File: src/rtl/seg7_pkg.sv
`default_nettype none
// ============================================================================
// Module      : seg7_pkg
// Description : Shared constants, FSM state encoding and hex-to-segment
//               table for the four-digit seven-segment scan controller.
// Revision    : 1.0 - initial release
// ============================================================================
package seg7_pkg;

    localparam int NUM_DIGITS = 4;

    // Everything dark: segments and digit enables are both active-low
    localparam logic [7:0] SEG_OFF = 8'hFF;
    localparam logic [3:0] SA_OFF  = 4'b1111;

    // Scan FSM state: DRIVE lights one digit, DEAD is the anti-ghosting gap
    typedef logic [0:0] state_t;
    localparam state_t ST_DRIVE = 1'b0;
    localparam state_t ST_DEAD  = 1'b1;

    // Active-low segment patterns, bit order {a,b,c,d,e,f,g}
    localparam logic [6:0] SEG_TABLE [16] = '{
        7'b0000001,  // 0
        7'b1001111,  // 1
        7'b0010010,  // 2
        7'b0000110,  // 3
        7'b1001100,  // 4
        7'b0100100,  // 5
        7'b0100000,  // 6
        7'b0001111,  // 7
        7'b0000000,  // 8
        7'b0000100,  // 9
        7'b0001000,  // A
        7'b1100000,  // b
        7'b0110001,  // C
        7'b1000010,  // d
        7'b0110000,  // E
        7'b0111000   // F
    };

endpackage
`default_nettype wire

File: src/rtl/seg7_hex_decode.sv
`default_nettype none
// ============================================================================
// Module      : seg7_hex_decode
// Description : Purely combinational hex nibble to active-low seven-segment
//               pattern lookup.
// Revision    : 1.0 - initial release
// ============================================================================
module seg7_hex_decode
    import seg7_pkg::*;
(
    input  logic [3:0] hex,
    output logic [6:0] seg
);

    // Table lookup; the caller registers the result
    always_comb begin
        seg = SEG_TABLE[hex];
    end

endmodule
`default_nettype wire

File: src/rtl/seg7_scan_ctrl.sv
`default_nettype none
// ============================================================================
// Module      : seg7_scan_ctrl
// Description : Four-digit multiplexed seven-segment scanner with dead-time
//               gaps and frame-synchronous, tear-free double buffering of the
//               displayed value.
// Revision    : 1.0 - initial release
// ============================================================================
module seg7_scan_ctrl
    import seg7_pkg::*;
#(
    parameter int unsigned DIGIT_CYC = 50000,
    parameter int unsigned DEAD_CYC  = 500
) (
    input  logic        clk,
    input  logic        rst,
    input  logic        wr_en,
    input  logic [15:0] wr_data,
    input  logic [3:0]  dp_in,
    input  logic [3:0]  blank_in,
    output logic        ready,
    output logic        frame,
    output logic [7:0]  led,
    output logic [3:0]  sa
);

    localparam int          c_IDX_W      = $clog2(NUM_DIGITS);
    localparam logic [19:0] c_DRIVE_LAST = 20'(DIGIT_CYC - 1);
    localparam logic [19:0] c_DEAD_LAST  = 20'(DEAD_CYC - 1);
    localparam logic [c_IDX_W-1:0] c_IDX_LAST = c_IDX_W'(NUM_DIGITS - 1);
    localparam logic [c_IDX_W-1:0] c_IDX_ONE  = c_IDX_W'(1);

    // Scan sequencing
    state_t               r_state;
    state_t               w_state_nxt;
    logic [c_IDX_W-1:0]   r_idx;
    logic [c_IDX_W-1:0]   w_idx_nxt;
    logic [19:0]          r_cnt;
    logic [19:0]          w_cnt_nxt;
    logic                 w_last;
    logic                 w_boundary;

    // Write buffering
    logic                 r_pending;
    logic [15:0]          r_pend_data;
    logic [3:0]           r_pend_dp;
    logic [3:0]           r_pend_blank;
    logic [15:0]          r_disp_data;
    logic [3:0]           r_disp_dp;
    logic [3:0]           r_disp_blank;
    logic                 w_accept;
    logic                 w_commit;

    // Output path: the registers load from the values that will be in effect
    // next cycle, so SA/LED line up exactly with the FSM state
    logic [15:0]          w_data_nxt;
    logic [3:0]           w_dp_nxt;
    logic [3:0]           w_blank_nxt;
    logic [3:0]           w_nib;
    logic [6:0]           w_seg;
    logic [7:0]           r_led;
    logic [3:0]           r_sa;

    // Next-state logic: dwell counter runs per state, index advances leaving DEAD
    always_comb begin
        w_state_nxt = r_state;
        w_idx_nxt   = r_idx;
        w_cnt_nxt   = r_cnt + 20'd1;
        w_last      = (r_state == ST_DRIVE) ? (r_cnt == c_DRIVE_LAST)
                                            : (r_cnt == c_DEAD_LAST);
        if (w_last) begin
            w_cnt_nxt = '0;
            if (r_state == ST_DRIVE) begin
                w_state_nxt = ST_DEAD;
            end else begin
                w_state_nxt = ST_DRIVE;
                w_idx_nxt   = r_idx + c_IDX_ONE;
            end
        end
    end

    // Frame boundary is the final DEAD cycle after the last digit
    assign w_boundary = (r_state == ST_DEAD) && (r_idx == c_IDX_LAST) && w_last;
    assign w_commit   = w_boundary && r_pending;
    assign w_accept   = wr_en && !r_pending;

    // Scan FSM state register
    always_ff @(posedge clk) begin
        if (rst) begin
            r_state <= ST_DEAD;
            r_idx   <= c_IDX_LAST;
            r_cnt   <= '0;
        end else begin
            r_state <= w_state_nxt;
            r_idx   <= w_idx_nxt;
            r_cnt   <= w_cnt_nxt;
        end
    end

    // Pending buffer capture and frame-boundary commit to the display registers
    always_ff @(posedge clk) begin
        if (rst) begin
            r_pending    <= 1'b0;
            r_pend_data  <= '0;
            r_pend_dp    <= '0;
            r_pend_blank <= '0;
            r_disp_data  <= 16'h0000;
            r_disp_dp    <= 4'b0000;
            r_disp_blank <= 4'b1111;
        end else if (w_commit) begin
            r_pending    <= 1'b0;
            r_disp_data  <= r_pend_data;
            r_disp_dp    <= r_pend_dp;
            r_disp_blank <= r_pend_blank;
        end else if (w_accept) begin
            r_pending    <= 1'b1;
            r_pend_data  <= wr_data;
            r_pend_dp    <= dp_in;
            r_pend_blank <= blank_in;
        end
    end

    // Display contents that will be visible in the cycle after this edge
    always_comb begin
        w_data_nxt  = w_commit ? r_pend_data  : r_disp_data;
        w_dp_nxt    = w_commit ? r_pend_dp    : r_disp_dp;
        w_blank_nxt = w_commit ? r_pend_blank : r_disp_blank;
        w_nib       = w_data_nxt[{w_idx_nxt, 2'b00} +: 4];
    end

    seg7_hex_decode u_hex_decode (
        .hex (w_nib),
        .seg (w_seg)
    );

    // Registered digit enable and segment outputs
    always_ff @(posedge clk) begin
        if (rst) begin
            r_sa  <= SA_OFF;
            r_led <= SEG_OFF;
        end else if (w_state_nxt == ST_DRIVE) begin
            r_sa  <= ~(4'b0001 << w_idx_nxt);
            r_led <= w_blank_nxt[w_idx_nxt] ? SEG_OFF : {w_seg, ~w_dp_nxt[w_idx_nxt]};
        end else begin
            r_sa  <= SA_OFF;
            r_led <= SEG_OFF;
        end
    end

    assign sa    = r_sa;
    assign led   = r_led;
    assign ready = ~r_pending;
    assign frame = w_boundary;

endmodule
`default_nettype wire

File: config.mk
export PLATFORM = ihp-sg13g2
export DESIGN_NAME = seg7_scan_ctrl
export DESIGN_NICKNAME = d
export VERILOG_FILES = /design/src/rtl/seg7_pkg.sv /design/src/rtl/seg7_hex_decode.sv /design/src/rtl/seg7_scan_ctrl.sv
export SDC_FILE = /design/constraint.sdc
export NUM_CORES = 1
export LEC_CHECK = 0
export ABC_AREA = 1
export BUFFER_PORTS_ARGS = -buffer_cell sg13g2_buf_1
export CAP_MARGIN = 5
export CELL_PAD_IN_SITES_DETAIL_PLACEMENT = 0
export CELL_PAD_IN_SITES_GLOBAL_PLACEMENT = 2
export CORE_MARGIN = 20
export CORE_UTILIZATION = 35
export DETAILED_ROUTE_END_ITERATION = 12
export GPL_TIMING_DRIVEN = 0
export PLACE_DENSITY_LB_ADDON = 0.1
export SYNTH_ARGS = -nofsm -noshare
export SYNTH_HDL_FRONTEND = slang
export SYNTH_SLANG_ARGS = --single-unit
File: constraint.sdc
create_clock -name clk -period 1.5 [get_ports clk]
set_input_delay 0.225 -clock clk [delete_from_list [all_inputs] [get_ports clk]]
set_output_delay 0.225 -clock clk [all_outputs]
set_load 0.02 [all_outputs]
==> results.md, run 1 <==
* Worst clock skew at 0.003333 ns
* DRT iter0 DRCs at 91
* Number of global-route vias before repair at 3971
* RePlAce Congestion at 0.4819
* PnR worst setup slack at -0.4394 ns
* Detailed Routing Iterations Pass 1 at 4
* CTS tree: done
* Design area at 0.01064 mm²
* Top layer in use: Metal4
* MaxCap Viol Count at 0
* Hold Startpoint: wr_data[15]
* Max-slew violations at 0
* Vias at 3703
* Post-Synthesis Cells at 500
* Metal3 wire len at 6398 µm
* YS warnings at 1
* CP arrival at 2.11 ns
* Worst path required time at 1.67 ns
* All-Layer GR Usage at 6.508%
* Die height at 187.0 µm
* Synth-to-Final Area Change at 40.63%
* Die Area at 0.03497 mm²
* Core Footprint at 0.02103 mm²
* Worst Setup End Kind: register
* Reg2Reg Launch Point: r_cnt[15]
* DRT Wirelength at 15730 µm
* CTS Sinks at 84
* Clk root buf: buf_8
* Fmax at 515.6 MHz
* Slew @ Worst Pin at 0.2929 ns
* Vias per cell at 4.879
* Final HPWL DP at 11270 µm
* Endpoints failing hold at 0
* Total CTS buffers at 17
* WS Path Type: reg -> reg
* Crit path time final at 1.939 ns
* Diodes inserted at 0
* Pin count of the biggest net entering global routing at 17
* WL Metal2 at 9123 µm
* Die W at 187.0 µm
* Cell Pwr Density at 526.2 mW/mm²
* Hold endpoint: r_pend_data[15]
* Max-fanout violation count at 1
* Number of fill cells at 1306
* Clk pin slew, worst setup/hold paths at 0.03 ns
* Grt ovf at 0
* CP Launch Type: register
* Slew Limit Headroom at 88.32%
* Tap cells at 0
* Crit Reg-Reg Endpoint: led[6]
* Synth Cell Area at 0.007564 mm²
* Leak pwr at 697.3 nW
* Status: finished, violations left
* Maximum clock path buffer count at 2
* RSZ-0062 raised after global routing: yes
* Metal4 Routed Length at 205 µm
* Commonest non-fill, non-tap cell in the layout: buf_1
* DRC at 0
* I/O Buffers at 40
* Yosys cell types at 29
* Post-route ant nets at 0
* Largest fanout on the critical path at 7
* Setup Viol. Count Final at 21
* Hold depth at 3
* Syn_area_per_cell at 15.13 µm²
* VDD IR-drop max at 61.31 mV
* Hold crit path type: in -> reg
* Share of layout cells above drive strength 1 at 21.87%
* Most frequent cells in the layout: buf_1, tiehi, inv_1, dfrbpq_1, nand2_1
* Max H-tree Level at 4
* Tcrit/Tclk final at 129.3%
* Post-synthesis sequential area ratio at 54.40%
* Clock Latency Late Sink at 0.30 ns
* Internal reg-to-reg setup slack at -0.44 ns
* Initial antenna violation count at 0
* Final Net Count at 774
* # IOs at 41
* Seq cells post-synth at 84
* Path depth of the worst reg2reg path at 20
* Placed cell area at 0.008615 mm²
* Initial Util at 35.97%
* Final Power at 0.005597 W
* FP Rows at 38
* First-pass GRT wire length at 25190 µm
* Violated checks: max-fanout violations, negative setup slack
* Ys flop type: dfrbpq_1
* WL per Instance at 20.72 µm
[state kept, by name, summed over array words and instances, names as in the netlist]
| register | count |
|---|---|
| r_cnt | 20 |
| r_disp_data | 16 |
| r_pend_data | 16 |
| led | 8 |
| r_disp_blank | 4 |
| r_disp_dp | 4 |
| r_pend_blank | 4 |
| r_pend_dp | 4 |
| sa | 4 |
| r_idx | 2 |
| r_pending | 1 |
| r_state | 1 |
[worst max-delay path: stages (launching register included)]
cell and delay, ns:
dfrbpq_2 0.20, inv_1 0.04, nand2_1 0.05, nand2_1 0.05, inv_1 0.05, nor2_2 0.06, nand2_2 0.05, nor3_2 0.10
nand4_1 0.16, buf_4 0.13, buf_16 0.08, buf_16 0.07, buf_16 0.07, o21ai_1 0.11, buf_1 0.10, nand2b_1 0.08
nand3_1 0.09, nor2_2 0.09, buf_8 0.10, buf_1 0.07, nand3_1 0.06
[cells in the mapped netlist (all sizes together) (2+ instances only)]
library cell	count	share of area, %
nand3b	2	0.34
mux2	2	0.48
o21ai	36	4.3
dfrbpq	84	54
and2	3	0.36
nand3	30	3.6
nor3	26	3.3
buf	15	1.8
a22oi	2	0.29
nand2b	29	3.6
nand4	2	0.29
nor2b	8	1.2
nor2	71	7.4
inv	74	5.5
a21oi	29	3.5
and3	8	1.3
nand2	76	7.9
[where the power goes]
group          internal (W)  switching, W
registers           0.00303     0.0000212
clock network       0.00163      0.000751
logic             0.0000554      0.000110
[stage by stage]
step | worst slack [ns] | cells | util [%] | hold slack [ns] | TNS (ns)
after floorplan | -0.06361 | 583 | - | 0.2470 | -0.3961
after detailed placement | -0.8672 | 640 | 40.97 | 0.2716 | -11.62
final | -0.4394 | 759 | 50.59 | 0.08545 | -5.135
after CTS | -0.4306 | 760 | 49.53 | 0.06057 | -5.154
after global placement | -0.5844 | 623 | 40.38 | 0.2553 | -4.959
after global routing | -0.5879 | 759 | 50.59 | 0.07047 | -8.824
[logic make-up after synthesis]
group                  Yosys count  share of synthesized area (%)
flip-flops                      84                          54.40
other                            1                        0.09595
multiplexers                     2                         0.4797
buffers and inverters           89                          7.340
XOR/XNOR                         1                         0.1919
AND/OR/NAND/NOR                255                          29.24
AO/OA/AOI/OAI                   68                          8.250
[timing repair]
action	4_1_cts	5_1_grt
hold buffers	0	0
endpoints found under the setup margin	58	65
setup buffers	103	53
cloned	0	0
resized for setup	65	54
pin swaps	27	38
[routing by layer]
layer | vias to the layer above | global-route usage [%]
Metal1 | 2071 | -
Metal2 | 1599 | 17.02
Metal3 | 33 | 9.823
Metal4 | 0 | 0
Metal5 | - | 0
[worst max path at each step]
stage,startpoint,end,depth (start not counted)
floorplan,r_cnt[16],led[1],17
global placement,r_cnt[11],led[6],16
detailed placement,r_cnt[11],led[6],18
CTS,r_cnt[19],led[6],20
global route,r_cnt[15],led[6],20
finish,r_cnt[15],led[6],20
[final cells by class]
class / count / area (µm²) / share of cell area, %
clock buffer: 19 / 763.9 / 7.181
timing repair buffer: 145 / 1328 / 12.49
tie: 84 / 609.6 / 5.731
multi-input combinational: 326 / 3075 / 28.91
sequential: 84 / 4150 / 39.01
inverter: 74 / 451.8 / 4.247
clock inverter: 12 / 65.32 / 0.6140
buffer: 15 / 194.1 / 1.825
Power figures use the tool's default switching activity.
==> inputs of run 2 (changes only) <==
PLACE_DENSITY = 0.88   (was not set)
PLACE_DENSITY_LB_ADDON = not set   (was 0.1)
SETUP_SLACK_MARGIN = 0.15   (was not set)
==> results.md, run 2 (same netlist as run 1, synthesis figures left out) <==
* Status: finished, violations left (unchanged)
* Violated checks: max-fanout violations, negative setup slack (unchanged)
* Worst path required time at 1.68 ns (was 1.67 ns)
* Commonest non-fill, non-tap cell in the layout: buf_1 (unchanged)
* Clock power share at 42.7% (was 42.6%)
* Largest regs: r_cnt x20, r_disp_data x16, r_pend_data x16 (unchanged)
* VDD IR-drop max at 8.946 mV (was 61.31 mV)
* Most frequent cells in the layout: buf_1, tiehi, inv_1, dfrbpq_1 (was buf_1, tiehi, inv_1, dfrbpq_1, nand2_1)
* Pre-CTS setup slack at -0.8462 ns (was -0.8672 ns)
* Inst Count DP at 640 (unchanged)
* Pin count of the biggest net entering global routing at 17 (unchanged)
* Reg power frac at 54.3% (was 54.4%)
* Largest register FFs at 20 (unchanged)
* Number of global-route vias before repair at 3769 (was 3971)
* Grt ovf at 0 (unchanged)
* Die height at 187.0 µm (unchanged)
* Max H-tree Level at 4 (unchanged)
* Leak pwr at 703.8 nW (was 697.3 nW)
* DRT Wirelength at 15630 µm (was 15730 µm)
* First-pass GRT wire length at 23290 µm (was 25190 µm)
* MaxCap Viol Count at 0 (unchanged)
* Detailed Routing Iterations Pass 1 at 4 (unchanged)
* Max-slew violations at 0 (unchanged)
* Biggest register: r_cnt (unchanged)
* Setup Viol. Count Final at 19 (was 21)
* Synth-to-Final Area Change at 43.01% (was 40.63%)
* Final Net Count at 779 (was 774)
* Vias at 3817 (was 3703)
* PnR worst setup slack at -0.4320 ns (was -0.4394 ns)
* All-Layer GR Usage at 6.012% (was 6.508%)
* CTS tree: done (unchanged)
* DRT iter0 DRCs at 130 (was 91)
* Design area at 0.01082 mm² (was 0.01064 mm²)
* Hold crit path type: in -> reg (unchanged)
* Tcrit/Tclk final at 128.8% (was 129.3%)
* Tap cells at 0 (unchanged)
* Initial Util at 35.97% (unchanged)
* Maximum clock path buffer count at 2 (unchanged)
* Post-route ant nets at 0 (unchanged)
* RePlAce Congestion at 0.4972 (was 0.4819)
* Worst Setup End Kind: register (unchanged)
* WL per Instance at 20.43 µm (was 20.72 µm)
* Combinational Power Share at 3.0% (was 2.9%)
* RSZ-0062 raised after global routing: yes (unchanged)
* Slew Limit Headroom at 88.13% (was 88.32%)
* Slew @ Worst Pin at 0.2976 ns (was 0.2929 ns)
* Max-fanout violation count at 1 (unchanged)
* Clk pin slew, worst setup/hold paths at 0.03 ns (about the same)
* Placed cell area at 0.008618 mm² (was 0.008615 mm²)
* Net Sw Frac at 15.72% (was 15.75%)
* Pint at 0.004728 W (was 0.004715 W)
* Largest fanout on the critical path at 7 (unchanged)
* Share of layout cells above drive strength 1 at 20.00% (was 21.87%)
* # IOs at 41 (unchanged)
* Crit path time final at 1.932 ns (was 1.939 ns)
* CP arrival at 2.11 ns (about the same)
* I/O Buffers at 40 (unchanged)
* Hold slack at 0.08668 ns (was 0.08545 ns)
* Die Area at 0.03497 mm² (unchanged)
* WS Path Type: reg -> reg (unchanged)
* Reported net switching power at 0.0008819 W (was 0.0008815 W)
* CP Launch Type: register (unchanged)
* Diodes inserted at 0 (unchanged)
* Clk root buf: buf_8 (unchanged)
* CTS Sinks at 84 (unchanged)
* Die W at 187.0 µm (unchanged)
* Total CTS buffers at 17 (unchanged)
* Endpoints failing hold at 0 (unchanged)
* Initial antenna violation count at 0 (unchanged)
* Cell Pwr Density at 518.6 mW/mm² (was 526.2 mW/mm²)
* Post-CTS Hold Buffers at 0 (unchanged)
* Core Footprint at 0.02103 mm² (unchanged)
* Cell Count, Final, Fillers Out at 765 (was 759)
* Clock Latency Late Sink at 0.30 ns (about the same)
* FP Rows at 38 (unchanged)
* Vias per cell at 4.990 (was 4.879)
* DRC at 0 (unchanged)
* Fmax at 517.6 MHz (was 515.6 MHz)
* Worst clock skew at 0.003069 ns (was 0.003333 ns)
* Final HPWL DP at 10930 µm (was 11270 µm)
==> run 2: cell count changes in the layout (fill, tap and decap cells not counted), moves of 3 or more <==
cell / previous run / this run
buf_2: 24 / 13
buf_1: 123 / 131
nor2_1: 41 / 48
nor2_2: 30 / 23
buf_8: 7 / 11
dfrbpq_1: 65 / 69
dfrbpq_2: 19 / 15
a21oi_1: 29 / 26
a21oi_2: 0 / 3
buf_16: 21 / 24
==> run 2: path summary, 6_finish.rpt <==
kind,startpoint,to,slack (ns),cells past startpoint
max,r_cnt[13],led[1],-0.43,18
min,wr_data[3],r_pend_data[3],0.09,3
max reg2reg,r_cnt[13],led[1],-0.43,18
min reg2reg,r_cnt[8],r_cnt[8],0.32,2
==> run 2: area by class of cell <==
type,instances,area [µm²]
clock inverters,12,65.32
multi-input cells,326,3041
clock buffers,20,771.1
inverters,74,455.4
repair buffers,150,1551
plain buffers,15,181.4
fillers,1215,10210
tie cells,84,609.6
flip-flops and latches,84,4142
==> run 2: metal layers <==
metal	share of wire [%]	track usage, %	vias up	routed length (µm)
Metal3	42	9.531	71	6592
Metal2	55	15.10	1661	8664
Metal4	2.4	0.02600	0	372
Metal5	0	0	-	0
Metal1	-	-	2085	-
==> run 2: worst max-delay path: stages (launching register included) <==
cell and delay (ns):
dfrbpq_1 0.21, nor2_1 0.09, nand2_2 0.07, nor2_2 0.07, nand2_2 0.06, nor3_2 0.11
nand4_1 0.15, buf_4 0.13, buf_16 0.08, buf_16 0.07, buf_16 0.07, o21ai_1 0.12
nand2b_1 0.10, nand3_1 0.12, nor2_2 0.12, buf_8 0.11, inv_4 0.02, nor2_1 0.06
nand2_1 0.05
==> run 2: through the flow <==
step	util, %	total power (W)	setup TNS [ns]
floorplan	-	0.003152	-0.4127
global placement	40.40	0.003201	-4.342
detailed placement	40.98	0.003219	-11.04
CTS	47.96	0.005643	-4.268
global route	51.44	0.005770	-8.656
finish	51.44	0.005610	-4.864
==> run 2: power by group through the flow <==
| stage | sequential (W) | combinational, W | clock [W] |
|---|---|---|---|
| floorplan | 0.00306 | 0.0000897 | 0 |
| global placement | 0.00307 | 0.000131 | 0 |
| detailed placement | 0.00307 | 0.000147 | 0 |
| CTS | 0.00305 | 0.000153 | 0.00244 |
| global route | 0.00305 | 0.000191 | 0.00253 |
| finish | 0.00305 | 0.000168 | 0.00239 |
==> run 2: what timing repair did <==
action	4_1_cts	5_1_grt
setup buffers	45	48
setup endpoints to repair	64	70
pin swaps	24	41
gates resized for setup	59	53
hold endpoints to repair	0	0
==> inputs of run 3 (changes only) <==
CTS_BUF_LIST = sg13g2_buf_8 sg13g2_buf_16   (was not set)
==> results.md, run 3 (same netlist as run 1, synthesis figures left out) <==
* Status: finished, violations left (unchanged)
* Violated checks: max-fanout violations, negative setup slack (unchanged)
* Share of layout cells above drive strength 1 at 20.03% (was 20.00%)
* # IOs at 41 (unchanged)
* Hold Startpoint: wr_data[3] (unchanged)
* Setup Viol. Count Final at 22 (was 19)
* Worst clock skew at 0.002968 ns (was 0.003069 ns)
* Slew Limit Headroom at 90.83% (was 88.13%)
* Commonest non-fill, non-tap cell in the layout: buf_1 (unchanged)
* DRT iter0 DRCs at 139 (was 130)
* Pin count of the biggest net entering global routing at 17 (unchanged)
* Clk pin slew, worst setup/hold paths at 0.03 ns (about the same)
* Largest fanout on the critical path at 7 (unchanged)
* CP Launch Type: register (unchanged)
* Diodes inserted at 0 (unchanged)
* WL per Instance at 20.46 µm (was 20.43 µm)
* Synth-to-Final Area Change at 43.34% (was 43.01%)
* All-Layer GR Usage at 6.012% (unchanged)
* Die height at 187.0 µm (unchanged)
* Core Footprint at 0.02103 mm² (unchanged)
* Final Net Count at 783 (was 779)
* Vias per cell at 4.980 (was 4.990)
* Crit Reg-Reg Endpoint: led[1] (unchanged)
* Worst path required time at 1.68 ns (about the same)
* Max-slew violations at 0 (unchanged)
* DRC at 0 (unchanged)
* Detailed Routing Iterations Pass 1 at 4 (unchanged)
* FP Rows at 38 (unchanged)
* Max-fanout violation count at 1 (unchanged)
* Hold endpoint: r_pend_data[3] (unchanged)
* CTS Sinks at 84 (unchanged)
* Cell Pwr Density at 516.0 mW/mm² (was 518.6 mW/mm²)
* RePlAce Congestion at 0.4972 (unchanged)
* Multi-input logic area at 0.003041 mm² (unchanged)
* Path depth of the worst reg2reg path at 18 (unchanged)
* Placed cell area at 0.008618 mm² (unchanged)
* Initial antenna violation count at 0 (unchanged)
* Worst Setup End Kind: register (unchanged)
* CP arrival at 2.14 ns (was 2.11 ns)
* Number of fill cells at 1217 (was 1215)
* MaxCap Viol Count at 0 (unchanged)
* Tcrit/Tclk final at 130.8% (was 128.8%)
* Hold depth at 3 (unchanged)
* Design area at 0.01084 mm² (was 0.01082 mm²)
* Inst Count DP at 640 (unchanged)
* Leak pwr at 701.8 nW (was 703.8 nW)
* Vias at 3830 (was 3817)
* WS Path Type: reg -> reg (unchanged)
* Tap cells at 0 (unchanged)
* Initial Util at 35.97% (unchanged)
* Slew @ Worst Pin at 0.2299 ns (was 0.2976 ns)
* VDD IR-drop max at 10.15 mV (was 8.946 mV)
* Crit path time final at 1.963 ns (was 1.932 ns)
* Storage cell area at 0.004142 mm² (unchanged)
* I/O Buffers at 40 (unchanged)
* Endpoints failing hold at 0 (unchanged)
* Die Area at 0.03497 mm² (unchanged)
* Clk root buf: buf_8 (unchanged)
* Final HPWL DP at 10930 µm (unchanged)
* Largest regs: r_cnt x20, r_disp_data x16, r_pend_data x16 (unchanged)
* Most frequent cells in the layout: buf_1, tiehi, inv_1, dfrbpq_1, nand2_1 (was buf_1, tiehi, inv_1, dfrbpq_1)
* DRT Wirelength at 15740 µm (was 15630 µm)
* Cell Count, Final, Fillers Out at 769 (was 765)
* Max H-tree Level at 4 (unchanged)
* Clock Latency Late Sink at 0.29 ns (was 0.30 ns)
* Total CTS buffers at 17 (unchanged)
* Grt ovf at 0 (unchanged)
* Largest register FFs at 20 (unchanged)
* PnR worst setup slack at -0.4625 ns (was -0.4320 ns)
* Hold crit path type: in -> reg (unchanged)
* Reg2Reg Launch Point: r_cnt[13] (unchanged)
* RSZ-0062 raised after global routing: yes (unchanged)
* Number of global-route vias before repair at 3769 (unchanged)
* Die W at 187.0 µm (unchanged)
* Maximum clock path buffer count at 2 (unchanged)
* Pre-CTS setup slack at -0.8462 ns (unchanged)
* Post-route ant nets at 0 (unchanged)
* CTS tree: done (unchanged)
* First-pass GRT wire length at 23290 µm (unchanged)
* Fmax at 509.5 MHz (was 517.6 MHz)
* Internal reg-to-reg setup slack at -0.46 ns (was -0.43 ns)
* Biggest register: r_cnt (unchanged)
==> run 3: cell types whose count changed in the layout (fill, tap and decap cells not counted) <==
cell,before,now
buf_2,13,14
inv_1,69,72
nand2_1,48,49
nand2_2,28,27
nor2_1,48,47
nor2_2,23,24
==> run 3: power by group <==
group          internal, W  total, W  switching (W)
Combinational    0.0000605  0.000169       0.000108
Sequential         0.00303   0.00305      0.0000226
Clock              0.00162   0.00238       0.000753
Total              0.00471   0.00560       0.000883
==> run 3: final cells by class <==
| type | count | share of cell area [%] |
|---|---|---|
| Buffer | 15 | 1.673 |
| Clock buffer | 17 | 6.911 |
| Clock inverter | 15 | 0.7530 |
| Inverter | 74 | 4.200 |
| Multi-Input combinational cell | 326 | 28.05 |
| Sequential cell | 84 | 38.20 |
| Tie cell | 84 | 5.622 |
| Timing Repair Buffer | 154 | 14.59 |
==> run 3: routing by layer <==
metal	wire length, µm	GRT usage, %	vias up
Metal1	-	-	2093
Metal2	8615	15.10	1650
Metal3	6597	9.531	87
Metal4	522	0.02600	0
Metal5	0	0	-
==> run 3: what timing repair did <==
| action | 4_1_cts | 5_1_grt |
|---|---|---|
| pin swaps | 24 | 40 |
| hold buffers | 0 | 0 |
| endpoints found under the setup margin | 64 | 70 |
| setup buffers | 45 | 52 |
| gates resized for setup | 59 | 54 |
==> run 3: worst max path at each step <==
stage / start / endpoint / slack [ns] / depth (start not counted)
6_report: r_cnt[13] / led[1] / -0.46 / 18
4_1_cts: r_cnt[19] / led[6] / -0.42 / 19
3_5_place_dp: r_cnt[11] / led[6] / -0.85 / 18
3_3_place_gp: r_cnt[11] / led[6] / -0.53 / 16
5_1_grt: r_cnt[9] / led[1] / -0.61 / 19
2_1_floorplan: r_cnt[16] / led[1] / -0.06 / 17
==> run 3: per-stage QoR <==
stage / total power, W / utilization, % / hold slack, ns / TNS, ns
6_report: 0.005595 / 51.56 / 0.08818 / -5.154
5_1_grt: 0.005755 / 51.56 / 0.07057 / -9.112
4_1_cts: 0.005629 / 47.94 / 0.06912 / -4.267
3_5_place_dp: 0.003219 / 40.98 / 0.2589 / -11.04
3_3_place_gp: 0.003201 / 40.40 / 0.2530 / -4.342
2_1_floorplan: 0.003152 / - / 0.2470 / -0.4127
==> run 3: worst max-delay path, cell delays in order (launching register included) <==
cell and delay [ns]:
dfrbpq_1 0.21, nor2_1 0.09, nand2_2 0.07, nor2_2 0.07
nand2_2 0.06, nor3_2 0.11, nand4_1 0.15, buf_4 0.13
buf_16 0.08, buf_16 0.07, buf_16 0.07, o21ai_1 0.14
nand2b_1 0.11, nand3_1 0.13, nor2_2 0.11, buf_8 0.11
inv_4 0.02, nor2_1 0.06, nand2_1 0.05
